## config.mk

```make
export PLATFORM = ihp-sg13g2
export DESIGN_NAME = pc_context_unit
export DESIGN_NICKNAME = d
export VERILOG_FILES = /design/src/rtl/pc_context_unit.sv
export SDC_FILE = /design/constraint.sdc
export NUM_CORES = 1
export LEC_CHECK = 0
export ABC_AREA = 1
export BUFFER_PORTS_ARGS = -buffer_cell sg13g2_buf_1
export CORE_AREA = 18 18 162 272
export DETAILED_ROUTE_END_ITERATION = 10
export DIE_AREA = 0 0 180 290
export PLACE_DENSITY = 0.85
export SETUP_SLACK_MARGIN = 0.15
export SKIP_LAST_GASP = 1
export SLEW_MARGIN = 15
export SYNTH_ARGS = -nofsm -noshare
export SYNTH_HDL_FRONTEND = slang
export SYNTH_SLANG_ARGS = --single-unit
```

## constraint.sdc

```tcl
create_clock -name CLK -period 1.6 [get_ports CLK]
set_input_delay 0.48 -clock CLK [delete_from_list [all_inputs] [get_ports CLK]]
set_output_delay 0.48 -clock CLK [all_outputs]
set_load 0.05 [all_outputs]
```

## src/rtl/pc_context_unit.sv

```systemverilog
// pc_context_unit: program counter plus per-context saved-PC bank.
// Context 0 is the kernel; contexts 1..NCTX-1 are user programs that enter
// and leave the kernel through syscall, halt, time-slice expiry and return.
// Event inputs (halt, ctx_switch_req, ctx_return) are single-cycle
// qualifiers. They are sampled on every rising edge where stall=0 and the
// kernel is not halted; there is no handshake and nothing is queued.
module pc_context_unit #(
    parameter int ADDR_W = 32,
    parameter int NCTX = 4,
    parameter int CTX_W = 2,
    parameter int QUANTUM = 16,
    parameter logic [ADDR_W-1:0] KERNEL_BASE = '0
) (
    input  logic              CLK,
    input  logic              reset,
    input  logic              stall,
    input  logic [ADDR_W-1:0] next_pc,
    input  logic              halt,
    input  logic              ctx_switch_req,
    input  logic              ctx_return,
    input  logic [CTX_W-1:0]  ret_ctx,
    input  logic              preempt_en,
    input  logic              load_en,
    input  logic [CTX_W-1:0]  load_ctx,
    input  logic [ADDR_W-1:0] load_pc,
    input  logic [CTX_W-1:0]  rd_ctx,
    output logic [ADDR_W-1:0] pc,
    output logic [CTX_W-1:0]  cur_ctx,
    output logic              in_kernel,
    output logic [NCTX-1:0]   ctx_active,
    output logic [ADDR_W-1:0] rd_pc,
    output logic [7:0]        quantum_left,
    output logic              switch_pulse,
    output logic              bad_return,
    output logic              halted
);

    localparam logic [7:0] QUANTUM_INIT = 8'(QUANTUM);

    logic [ADDR_W-1:0] pc_q, pc_d;
    logic [CTX_W-1:0]  ctx_q, ctx_d;
    logic [7:0]        quant_q, quant_d;
    logic              switch_q, switch_d;
    logic              bad_q, bad_d;
    logic              halted_q, halted_d;
    logic [NCTX-1:0]   active_q;
    logic [ADDR_W-1:0] saved_q [NCTX];

    // Side effects on the context bank decided by the next-state logic.
    logic              save_en;
    logic [CTX_W-1:0]  save_idx;
    logic              clr_active;

    logic ret_ok;
    logic load_ok;
    logic kernel;

    assign kernel  = (ctx_q == '0);
    // Return target is judged against the bank as it was before this edge,
    // so a same-cycle load of the target cannot make an invalid return valid.
    assign ret_ok  = (ret_ctx != '0) && (int'(ret_ctx) < NCTX) && active_q[ret_ctx];
    assign load_ok = load_en && (load_ctx != '0) && (int'(load_ctx) < NCTX);

    // Next-state selection: user-mode exits, kernel dispatch, or plain advance.
    always_comb begin
        pc_d       = pc_q;
        ctx_d      = ctx_q;
        quant_d    = quant_q;
        switch_d   = 1'b0;
        bad_d      = 1'b0;
        halted_d   = halted_q;
        save_en    = 1'b0;
        save_idx   = ctx_q;
        clr_active = 1'b0;

        if (!stall && !halted_q) begin
            if (!kernel) begin
                if (halt) begin
                    clr_active = 1'b1;
                    pc_d       = saved_q[0];
                    ctx_d      = '0;
                    quant_d    = QUANTUM_INIT;
                    switch_d   = 1'b1;
                end else if (ctx_switch_req || (preempt_en && quant_q == 8'd1)) begin
                    save_en  = 1'b1;
                    pc_d     = saved_q[0];
                    ctx_d    = '0;
                    quant_d  = QUANTUM_INIT;
                    switch_d = 1'b1;
                end else begin
                    pc_d = next_pc;
                    if (preempt_en) begin
                        quant_d = quant_q - 8'd1;
                    end
                end
            end else begin
                if (halt) begin
                    halted_d = 1'b1;
                end else if (ctx_return && ret_ok) begin
                    save_en  = 1'b1;
                    save_idx = '0;
                    pc_d     = saved_q[ret_ctx];
                    ctx_d    = ret_ctx;
                    quant_d  = QUANTUM_INIT;
                    switch_d = 1'b1;
                end else if (ctx_return) begin
                    bad_d = 1'b1;
                    pc_d  = next_pc;
                end else begin
                    pc_d = next_pc;
                end
            end
        end
    end

    // Running-context registers and one-cycle status pulses.
    always_ff @(posedge CLK) begin
        if (reset) begin
            pc_q     <= KERNEL_BASE;
            ctx_q    <= '0;
            quant_q  <= QUANTUM_INIT;
            switch_q <= 1'b0;
            bad_q    <= 1'b0;
            halted_q <= 1'b0;
        end else begin
            pc_q     <= pc_d;
            ctx_q    <= ctx_d;
            quant_q  <= quant_d;
            switch_q <= switch_d;
            bad_q    <= bad_d;
            halted_q <= halted_d;
        end
    end

    // Saved-PC bank and active mask; the load is written last so it wins.
    always_ff @(posedge CLK) begin
        if (reset) begin
            for (int i = 0; i < NCTX; i++) begin
                saved_q[i] <= '0;
            end
            active_q <= NCTX'(1);
        end else begin
            if (save_en) begin
                saved_q[save_idx] <= next_pc;
            end
            if (clr_active) begin
                active_q[ctx_q] <= 1'b0;
            end
            if (load_ok) begin
                saved_q[load_ctx]  <= load_pc;
                active_q[load_ctx] <= 1'b1;
            end
        end
    end

    assign pc           = pc_q;
    assign cur_ctx      = ctx_q;
    assign in_kernel    = kernel;
    assign ctx_active   = active_q;
    assign rd_pc        = (int'(rd_ctx) < NCTX) ? saved_q[rd_ctx] : '0;
    assign quantum_left = quant_q;
    assign switch_pulse = switch_q;
    assign bad_return   = bad_q;
    assign halted       = halted_q;

endmodule
```

==> results of run 1 <==
## layer usage
layer / track usage / part of all wire
Metal2: 0.4626 / 0.41
Metal4: 0.05341 / 0.21
Metal5: 0 / 0.0075
Metal3: 0.2212 / 0.37
## metrics by stage
stage	instance area (µm²)	worst slack, ps	power, W	hold slack, ps	cells
final	30070	-88.86	0.01266	288.7	2249
after global routing	30070	-156.0	0.01290	252.7	2249
after CTS	29480	-51.73	0.01237	265.3	2226
after detailed placement	27170	-204.5	0.007768	301.2	2155
after global placement	27170	-171.5	0.007729	298.0	2155
after floorplan	23710	29.42	0.007155	285.5	1852
## cells in the mapped netlist, drive strengths merged
library cell	instances	share of area
nand2b	6	0.0026
nand4	41	0.021
a21oi	236	0.10
nor2	148	0.051
dfrbpq	176	0.40
tiehi	1	0.00034
nand2	376	0.13
a22oi	64	0.033
o21ai	197	0.084
buf	155	0.066
nor3	7	0.0030
inv	90	0.024
and2	1	0.00043
nor2b	33	0.014
xnor2	2	0.0014
nand3	143	0.061
## power by group through the flow
stage	clock, W	sequential [W]	combinational (W)
after CTS	0.00454	0.00627	0.00156
after global routing	0.00483	0.00629	0.00179
after floorplan	0	0.00640	0.000753
after detailed placement	0	0.00632	0.00145
final	0.00468	0.00628	0.00170
after global placement	0	0.00631	0.00142
## timing repair
item,CTS,global route
endpoints found under the setup margin,60,160
hold buffers,0,0
resized for setup,76,70
pin swaps,32,36
hold endpoints to repair,0,0
setup buffers,6,23
## flip-flops by register name, indices dropped and copies added (netlist names)
name	flops
saved_q	128
pc	32
quantum_left	8
ctx_active	3
cur_ctx	2
bad_return	1
halted	1
switch_pulse	1
## cell usage in the layout (no fill, tap or decap)
| cell | netlist | layout |
|---|---|---|
| a21oi_1 | 235 | 183 |
| buf_8 | 7 | 128 |
| a21oi_2 | 1 | 53 |
| tiehi | 1 | 177 |
| inv_1 | 87 | 99 |
| nand2b_1 | 6 | 6 |
| nand2_2 | 33 | 77 |
| buf_16 | 0 | 47 |
| inv_2 | 1 | 3 |
| nor3_1 | 7 | 7 |
| dfrbpq_1 | 176 | 164 |
| inv_4 | 2 | 2 |
| nand4_1 | 41 | 41 |
| and2_1 | 1 | 1 |
| nor2_2 | 3 | 40 |
| nor2b_2 | 0 | 1 |
| buf_1 | 103 | 264 |
| nand3_1 | 143 | 143 |
| nor2_1 | 145 | 108 |
| dfrbpq_2 | 0 | 12 |
| inv_16 | 0 | 2 |
| xnor2_1 | 2 | 2 |
| nor2b_1 | 33 | 32 |
| o21ai_1 | 197 | 197 |
| nand2_1 | 343 | 299 |
| buf_2 | 30 | 61 |
| buf_4 | 15 | 36 |
| a22oi_1 | 64 | 64 |
## cell type report
class,count,area (µm²),area share
Timing Repair Buffer,487,6639,0.2208
Clock buffer,49,1504,0.05003
Sequential cell,176,8644,0.2875
Clock inverter,16,87.09,0.002897
Multi-Input combinational cell,1254,11340,0.3773
Tie cell,177,1285,0.04273
Inverter,90,564.3,0.01877
## worst max-delay path, stage by stage
cell	delay, ps
buf_16	60
buf_16	80
inv_16	40
buf_16	90
buf_8	80
nand2_1	80
a22oi_1	150
buf_8	130
## cells by family (layout without fill, tap and decap cells)
| kind of cell | Yosys count | after routing | share of synthesized area |
|---|---|---|---|
| other cells | 1 | 177 | 0.0003408 |
| compound gates | 497 | 497 | 0.2173 |
| simple gates | 755 | 755 | 0.2866 |
| buf+inv | 245 | 642 | 0.08946 |
| xor+xnor | 2 | 2 | 0.001363 |
| flops | 176 | 176 | 0.4049 |
## final timing paths
| kind | to | slack, ps | depth (start not counted) |
|---|---|---|---|
| worst min-delay path | bad_return$_SDFF_PP0_ | 290 | 3 |
| worst max-delay path | rd_pc[29] | -90 | 8 |
| worst min register to register | halted$_SDFFE_PP0P_ | 310 | 2 |
| worst max register to register | saved_q[3][4]$_DFFE_PP_ | 100 | 12 |
==> key figures, run 1 <==
Status
  • Status: finished, violations left
  • Failing checks: max-fanout violations, negative setup slack

Critical path
  • Endpoint class of the critical path: output port
  • Crit path DAT: 1210 ps
  • WS Path Type: in2out
  • CP required: 1120 ps
  • Startpoint types: primary input
  • Worst-path maximum fanout: 8
  • R2r startpoint: cur_ctx[0]$_SDFFE_PP0P_
  • CP startpoint: rd_ctx[0]

Route
  • Metal3 WL: 27850 µm
  • Metal4 wire len: 16190 µm
  • # DRC: 0
  • Detail Route Antenna Nets: 0
  • Final WL: 76250 µm
  • Routed len/inst: 33.90 µm
  • DRT Pass-1 Iters: 5
  • 1st-iter DRT viols: 2331
  • Vias per std cell: 7.102
  • Vias post-DR: 15970
  • Metal2 WL: 31640 µm

Yosys
  • Register area share after synthesis: 0.4049
  • Synth Register Bits: 176
  • Post-synth cell types: 24
  • Warnings from Yosys: 1
  • Mapped Area: 21300 µm²
  • Mapped Cells: 1676
  • Syn Area/Cell: 12.71 µm²

Power and ir drop
  • Static leakage: 666.4 nW
  • Comb pwr share: 0.134
  • P per Cell Area: 421.0 nW/µm²
  • Internal power: 0.009805 W
  • Sw Share: 0.2254
  • Seq pwr share: 0.496
  • Net Switching: 0.002853 W
  • Clock share of power: 0.370
  • Peak supply drop: 14.70 mV

Clock network
  • TritonCTS Sinks: 176
  • Clock Tree Buf Depth: 3
  • CTS tree: done
  • H-tree Lvls: 5
  • Cts bufs inserted: 49
  • Worst-path clk slew: 30 ps
  • Root buf cell: buf_8
  • Worst-Skew Late Latency: 390 ps

Timing
  • Final WS setup: -88.86 ps
  • Hold Fails Final Rpt: 0
  • RSZ-0062 raised after global routing: true
  • Post-Route Setup TNS: -896.1 ps
  • Fin crit share: 1.056
  • Max-fanout violation count: 1
  • Final Max Tran Viols: 0
  • FMAX: 592.1 MHz
  • Final min period: 1689 ps
  • Final setup fails: 29
  • Least-Margin Pin Slew: 560.9 ps
  • Clock skew: 9.811 ps
  • Max-slew headroom: 0.7763

Global route
  • Largest net degree at the start of global routing: 17
  • GRT Resource Usage Total: 0.1752
  • GRT Residual Overflow: 0
  • First-pass GRT wire length: 104500 µm
  • Initial antenna violation count: 0
  • Vias in the first global route: 13890

Cells and area
  • # fillers: 1159
  • Fin nets: 2313
  • Fraction of layout cells with a size suffix above 1: 0.2054
  • Antenna diodes: 0
  • Area growth, synth to finish: 41.17%
  • Finished Core Util: 0.8397

Place
  • Port Buf Inserts: 158
  • Routability cong.: 0.5367
  • Post-DP HPWL: 47640 µm

Die
  • Core ar.: 35810 µm²
  • Initial Util: 0.5948
  • DIE HEIGHT: 290 µm
  • Full die area: 52200 µm²
  • Die X: 180 µm
  • Cell Rows: 66
  • # IOs: 160
  • Number of well taps: 0

Min path
  • Hold Crit Start: ctx_return
  • Min-Delay Path Class: in2reg

Run
  • Max-Cap Viols: 0
(Power assumes the default switching activity.)
==> inputs of run 2 (changes only) <==
CELL_PAD_IN_SITES_DETAIL_PLACEMENT = 1   (was unset)
CELL_PAD_IN_SITES_GLOBAL_PLACEMENT = 1   (was unset)
CORE_AREA = 18 18 184 310   (was 18 18 162 272)
DIE_AREA = 0 0 202 328   (was 0 0 180 290)
PLACE_DENSITY = 0.84   (was 0.85)
==> run 2 against run 1 <==
The run still ends with max-fanout violations, negative setup slack unresolved. Non-clock buffer count is 18 higher. Sequential power hardly changed. Clock skew is 0.51 ps lower. Die area is 27% higher. Fmax is 2.4% lower. Register-to-register slack worse by 130 ps. Critical path depth is 5 higher. Global-route usage is 1.6 points lower. Count of clock-buffer cells in the layout stayed put. Largest cell class unchanged.
==> key figures, run 2 (synthesized netlist as in run 1, its figures left out) <==
Status
  • Status: finished, violations left
  • Failing checks: max-fanout violations, negative setup slack

Clock network
  • Root buf cell: buf_16
  • Cts bufs inserted: 49 (unchanged)
  • Worst-path clk slew: 20 ps (about the same)
  • Hold buffers post-CTS: 0 (unchanged)
  • Clock Tree Buf Depth: 3 (unchanged)
  • CTS tree: done
  • TritonCTS Sinks: 176 (unchanged)
  • Worst-Skew Late Latency: 310 ps (-80 ps)
  • H-tree Lvls: 5 (unchanged)

Place
  • Pre-CTS setup slack: -422.3 ps (-217.9 ps)
  • Post-DP HPWL: 56390 µm (+18%)
  • Routability cong.: 0.5296 (-1.3%)
  • Inst Count DP: 2157 (+0.093%)
  • Port Buf Inserts: 158 (unchanged)
  • Post-DP Area: 27430 µm² (+0.95%)

Global route
  • Largest net degree at the start of global routing: 17 (unchanged)
  • First-pass GRT wire length: 118000 µm (+13%)
  • GR Util Metal2: 0.4484 (-0.01423)
  • Metal4 Track Usage GR: 0.03269 (-0.02073)
  • GRT Resource Usage Total: 0.1596 (-0.01553)
  • Vias in the first global route: 14560 (+4.8%)
  • GRT Metal3 Usage: 0.1933 (-0.02788)
  • Busiest grt layer: Metal2
  • GRT Residual Overflow: 0 (unchanged)
  • Initial antenna violation count: 0 (unchanged)

Cells and area
  • Max reg flops: 128 (unchanged)
  • Area growth, synth to finish: 52.79%
  • Biggest register: saved_q
  • Commonest cells after routing, fill and taps aside: 273 x nand2_1, 237 x buf_1, 197 x o21ai_1, 177 x tiehi, 168 x dfrbpq_1
  • Fin nets: 2331 (+0.78%)
  • Fraction of layout cells with a size suffix above 1: 0.2488 (+0.04336)
  • Fin cells: 2267 (+0.80%)
  • Fin area: 32540 µm² (+8.2%)
  • Antenna diodes: 0 (unchanged)
  • Commonest non-fill, non-tap cell in the layout: nand2_1

Route
  • Final WL: 97650 µm (+28%)
  • Vias post-DR: 16680 (+4.4%)
  • Vias per std cell: 7.358 (+3.6%)
  • 1st-iter DRT viols: 1991 (-15%)
  • Routed len/inst: 43.08 µm (+27%)
  • Metal2 WL: 46880 µm (+48%)
  • Metal3 WL: 32610 µm (+17%)
  • Metal4 wire len: 18050 µm (+11%)
  • DRT Pass-1 Iters: 5 (unchanged)
  • # DRC: 0 (unchanged)
  • Detail Route Antenna Nets: 0 (unchanged)

Timing
  • FMAX: 578.1 MHz (-2.4%)
  • Post-Route Setup TNS: -3886 ps (-2990 ps)
  • Max-slew headroom: 0.8146 (+0.03827)
  • Hold Fails Final Rpt: 0 (unchanged)
  • Final min period: 1730 ps (+40.89 ps)
  • Final WS setup: -129.8 ps (-40.89 ps)
  • Clock skew: 9.301 ps (-0.5098 ps)
  • Final setup fails: 104 (+260%)
  • Least-Margin Pin Slew: 464.9 ps (-95.97 ps)
  • Fin crit share: 1.081 (+0.02556)
  • Final Max Tran Viols: 0 (unchanged)
  • Max-fanout violation count: 1 (unchanged)
  • RSZ-0062 raised after global routing: true

Power and ir drop
  • P per Cell Area: 449.6 nW/µm² (+6.8%)
  • Peak supply drop: 6.914 mV (-53%)
  • PnR Total Power: 0.01463 W (+16%)
  • Static leakage: 993.3 nW (+49%)

Min path
  • Hold EP: saved_q[1][15]$_DFFE_PP_
  • Min-Delay Path Class: reg2reg
  • Hold Crit Start: saved_q[1][15]$_DFFE_PP_
  • Cell depth of the worst hold path: 2 (-1)

Die
  • Number of well taps: 0 (unchanged)
  • Core ar.: 48200 µm² (+35%)
  • # IOs: 160 (unchanged)
  • DIE HEIGHT: 328 µm (+13%)
  • Full die area: 66260 µm² (+27%)
  • Initial Util: 0.4419 (-0.1530)
  • Die X: 202 µm (+12%)
  • Cell Rows: 77 (+17%)

Critical path
  • Crit path DAT: 1900 ps (+690 ps)
  • CP required: 1770 ps (+650 ps)
  • R2r startpoint: ctx_active[3]$_SDFF_PP0_
  • WS Path Type: in2reg
  • Endpoint class of the critical path: register
  • Worst-path maximum fanout: 8 (unchanged)
  • Cells on worst reg2reg path: 12 (unchanged)
  • Worst flop-to-flop path endpoint: saved_q[1][6]$_DFFE_PP_
  • Flop2flop setup slack: -30 ps (-130 ps)
  • Startpoint types: primary input

Run
  • Max-Cap Viols: 0 (unchanged)
==> run 2: cell types whose count changed in the layout (fill, tap and decap cells not counted), sizes merged <==
cell	before	now
buf	536	554
==> run 2: metal layers <==
layer / up-vias / share of wire
Metal5: - / 0.0011
Metal4: 26 / 0.18
Metal3: 1702 / 0.33
Metal2: 8132 / 0.48
Metal1: 6821 / -
==> run 2: layout make-up <==
| class | instances | area (µm²) |
|---|---|---|
| Clock buffer | 49 | 2223 |
| Clock inverter | 16 | 87.09 |
| Fill cell | 3234 | 15660 |
| Inverter | 90 | 566.1 |
| Multi-Input combinational cell | 1254 | 11610 |
| Sequential cell | 176 | 8637 |
| Tie cell | 177 | 1285 |
| Timing Repair Buffer | 505 | 8132 |
==> run 2: timing repair <==
| action | CTS | global route |
|---|---|---|
| gates resized for setup | 98 | 198 |
| setup buffers | 21 | 24 |
| endpoints found under the setup margin | 193 | 170 |
| pin swaps | 39 | 55 |
==> run 2: through the flow <==
stage | utilization | hold WS, ps
floorplan | - | 285.5
global placement | 0.5690 | 295.4
detailed placement | 0.5692 | 308.2
CTS | 0.6364 | 316.4
global route | 0.6751 | 330.5
finish | 0.6751 | 327.4
==> run 2: worst max path at each step <==
stage / startpoint / end / slack (ps) / cells after the start
after floorplan: rd_ctx[0] / rd_pc[10] / 30 / 5
after global placement: load_ctx[1] / saved_q[2][20]$_DFFE_PP_ / -380 / 9
after detailed placement: load_ctx[1] / saved_q[2][19]$_DFFE_PP_ / -420 / 9
after CTS: rd_ctx[0] / rd_pc[28] / -70 / 8
after global routing: reset / saved_q[1][9]$_DFFE_PP_ / -130 / 13
final: reset / saved_q[1][6]$_DFFE_PP_ / -130 / 13
==> run 2: report_power, final <==
group	internal [W]	switching, W
logic	0.000721	0.00120
clock network	0.00447	0.00194
registers	0.00618	0.000118
total	0.0114	0.00325
==> run 2: critical path, stage by stage <==
cell and delay [ps]:
buf_1 70, inv_1 120, buf_8 120, nand3_1 110, a21oi_2 140, buf_1 110, nand4_1 170, buf_2 150
buf_16 100, buf_16 80, buf_1 70, nand3_1 60, nand2_1 100
==> inputs of run 3 (changes only) <==
MAX_ROUTING_LAYER = Metal4   (was unset)
==> run 3 against run 2 <==
The run still ends with max-fanout violations, negative setup slack unresolved. First-iteration DRC count up 13%. Register-to-register slack improved by 30 ps. Cell count barely moved. Clock skew rose by 0.75 ps. Flip-flop and latch count unchanged. Sequential share of layout area about the same. Critical endpoint is now rd_pc[27]. Highest routed layer is now Metal4.
==> key figures, run 3 (synthesized netlist as in run 1, its figures left out) <==
Cells and area
  • Commonest non-fill, non-tap cell in the layout: nand2_1
  • Fin cells: 2269 (+0.088%)
  • Commonest cells after routing, fill and taps aside: 266 x nand2_1, 237 x buf_1, 197 x o21ai_1, 177 x tiehi, 174 x a21oi_1
  • Fin nets: 2333 (+0.086%)
  • Biggest register: saved_q
  • Area growth, synth to finish: 52.67% (about the same)
  • Fraction of layout cells with a size suffix above 1: 0.2472 (-0.001541)
  • Fin area: 32510 µm² (about the same)
  • Max reg flops: 128 (unchanged)
  • Finished Core Util: 0.6746 (about the same)
  • # fillers: 3218 (-0.49%)
  • Antenna diodes: 0 (unchanged)

Min path
  • Hold Crit Start: pc[3]$_SDFFE_PP0P_
  • Hold EP: pc[3]$_SDFFE_PP0P_
  • Cell depth of the worst hold path: 2 (unchanged)
  • Min-Delay Path Class: reg2reg

Route
  • Vias post-DR: 16640 (-0.23%)
  • Detail Route Antenna Nets: 0 (unchanged)
  • # DRC: 0 (unchanged)
  • Routed len/inst: 41.93 µm (-2.7%)
  • DRT Pass-1 Iters: 5 (unchanged)
  • 1st-iter DRT viols: 2247 (+13%)
  • Vias per std cell: 7.335 (-0.32%)
  • Final WL: 95130 µm (-2.6%)

Power and ir drop
  • Peak supply drop: 22.48 mV (+230%)
  • Seq pwr share: 0.430 (about the same)
  • P per Cell Area: 450.7 nW/µm² (+0.24%)
  • Sw Share: 0.2231 (+0.0007338)
  • Static leakage: 999.0 nW (+0.57%)
  • Comb pwr share: 0.131 (about the same)
  • Internal power: 0.01138 W (about the same)
  • Net Switching: 0.003269 W (+0.49%)
  • Clock share of power: 0.439 (about the same)

Die
  • Die X: 202 µm (unchanged)
  • Full die area: 66260 µm² (unchanged)
  • Cell Rows: 77 (unchanged)
  • Core ar.: 48200 µm² (unchanged)
  • DIE HEIGHT: 328 µm (unchanged)
  • Initial Util: 0.4419 (unchanged)
  • Number of well taps: 0 (unchanged)
  • # IOs: 160 (unchanged)

Timing
  • Least-Margin Pin Slew: 526.3 ps (+61.37 ps)
  • Final Max Tran Viols: 0 (unchanged)
  • Final WS setup: -87.20 ps (+42.55 ps)
  • Hold Fails Final Rpt: 0 (unchanged)
  • Tightest hold margin: 328.1 ps (+0.6880 ps)
  • Clock skew: 10.05 ps (+0.7452 ps)
  • FMAX: 592.7 MHz (+2.5%)
  • Final min period: 1687 ps (-42.55 ps)
  • Final setup fails: 90 (-13%)
  • Max-fanout violation count: 1 (unchanged)
  • Fin crit share: 1.055 (-0.02659)
  • RSZ-0062 raised after global routing: true
  • Max-slew headroom: 0.7901 (-0.02447)

Global route
  • Initial antenna violation count: 0 (unchanged)
  • GRT Resource Usage Total: 0.2219 (+0.06226)
  • Largest net degree at the start of global routing: 17 (unchanged)
  • Vias in the first global route: 14670 (+0.71%)
  • GRT Residual Overflow: 0 (unchanged)
  • First-pass GRT wire length: 118200 µm (+0.21%)

Place
  • Pre-CTS setup slack: -422.3 ps (unchanged)
  • Routability cong.: 0.6597 (+25%)
  • Inst Count DP: 2157 (unchanged)
  • Post-DP Area: 27430 µm² (unchanged)
  • Post-DP HPWL: 56390 µm (unchanged)
  • Port Buf Inserts: 158 (unchanged)

Critical path
  • Startpoint types: primary input
  • Endpoint class of the critical path: output port
  • WS Path Type: in2out
  • Cells on worst reg2reg path: 11 (-1)
  • R2r startpoint: halted$_SDFFE_PP0P_
  • CP required: 1120 ps (-650 ps)
  • Worst flop-to-flop path endpoint: saved_q[1][5]$_DFFE_PP_
  • Worst-path maximum fanout: 8 (unchanged)
  • Crit path DAT: 1210 ps (-690 ps)
  • Flop2flop setup slack: 0 ps (+30 ps)

Status
  • Status: finished, violations left
  • Failing checks: max-fanout violations, negative setup slack

Clock network
  • Clock Tree Buf Depth: 3 (unchanged)
  • H-tree Lvls: 5 (unchanged)
  • CTS tree: done
  • Root buf cell: buf_16
  • TritonCTS Sinks: 176 (unchanged)
  • Worst-path clk slew: 20 ps (about the same)
  • Cts bufs inserted: 49 (unchanged)
  • Worst-Skew Late Latency: 300 ps (about the same)

Run
  • Max-Cap Viols: 0 (unchanged)
[run 3: cell count changes in the layout (fill, tap and decap cells not counted), sizes merged]
cell and change:
buf +2
[run 3: area by class of cell]
cell class              instances  area, µm²  area share
tie cells                     177       1285     0.03951
inverters                      90      566.1     0.01741
clock buffers                  49       2223     0.06836
flip-flops and latches        176       8638      0.2657
clock inverters                16      87.09    0.002679
repair buffers                507       8141      0.2504
multi-input cells            1254      11570      0.3560
[run 3: layer usage]
| metal | global-route usage | vias to the layer above | wire length, µm |
|---|---|---|---|
| Metal5 | - | - | 0 |
| Metal4 | 0.03383 | 0 | 16300 |
| Metal3 | 0.1934 | 1727 | 32500 |
| Metal2 | 0.4474 | 8090 | 46330 |
| Metal1 | - | 6826 | - |
[run 3: power groups by stage]
stage / clock network [W] / registers, W / logic, W
after global placement: 0 / 0.00632 / 0.00150
after floorplan: 0 / 0.00640 / 0.000753
final: 0.00643 / 0.00630 / 0.00192
after global routing: 0.00657 / 0.00631 / 0.00201
after CTS: 0.00629 / 0.00629 / 0.00165
after detailed placement: 0 / 0.00632 / 0.00154
[run 3: how the worst max path moves through the flow]
stage	startpoint	end	slack [ps]
after floorplan	rd_ctx[0]	rd_pc[10]	30
after global placement	load_ctx[1]	saved_q[2][20]$_DFFE_PP_	-380
after detailed placement	load_ctx[1]	saved_q[2][19]$_DFFE_PP_	-420
after CTS	rd_ctx[0]	rd_pc[28]	-70
after global routing	rd_ctx[0]	rd_pc[31]	-150
final	rd_ctx[0]	rd_pc[27]	-90
[run 3: worst max-delay path, cell delays in order]
cell and delay (ps):
buf_16 60, buf_16 80, inv_16 40, buf_16 80, buf_16 70, nand2_2 50
a22oi_1 190, buf_8 150
[run 3: per-stage QoR]
stage / power (W) / TNS, ps
2_1_floorplan: 0.007155 / 0
3_3_place_gp: 0.007821 / -28580
3_5_place_dp: 0.007864 / -41070
4_1_cts: 0.01423 / -1307
5_1_grt: 0.01489 / -7258
6_report: 0.01465 / -2947
[run 3: timing repair]
item                                    in CTS  in global routing
pin swaps                                   39                 53
setup buffers                               21                 26
gates resized for setup                     98                198
endpoints found under the setup margin     193                170
gates cloned                                 0                  0
hold buffers                                 0                  0
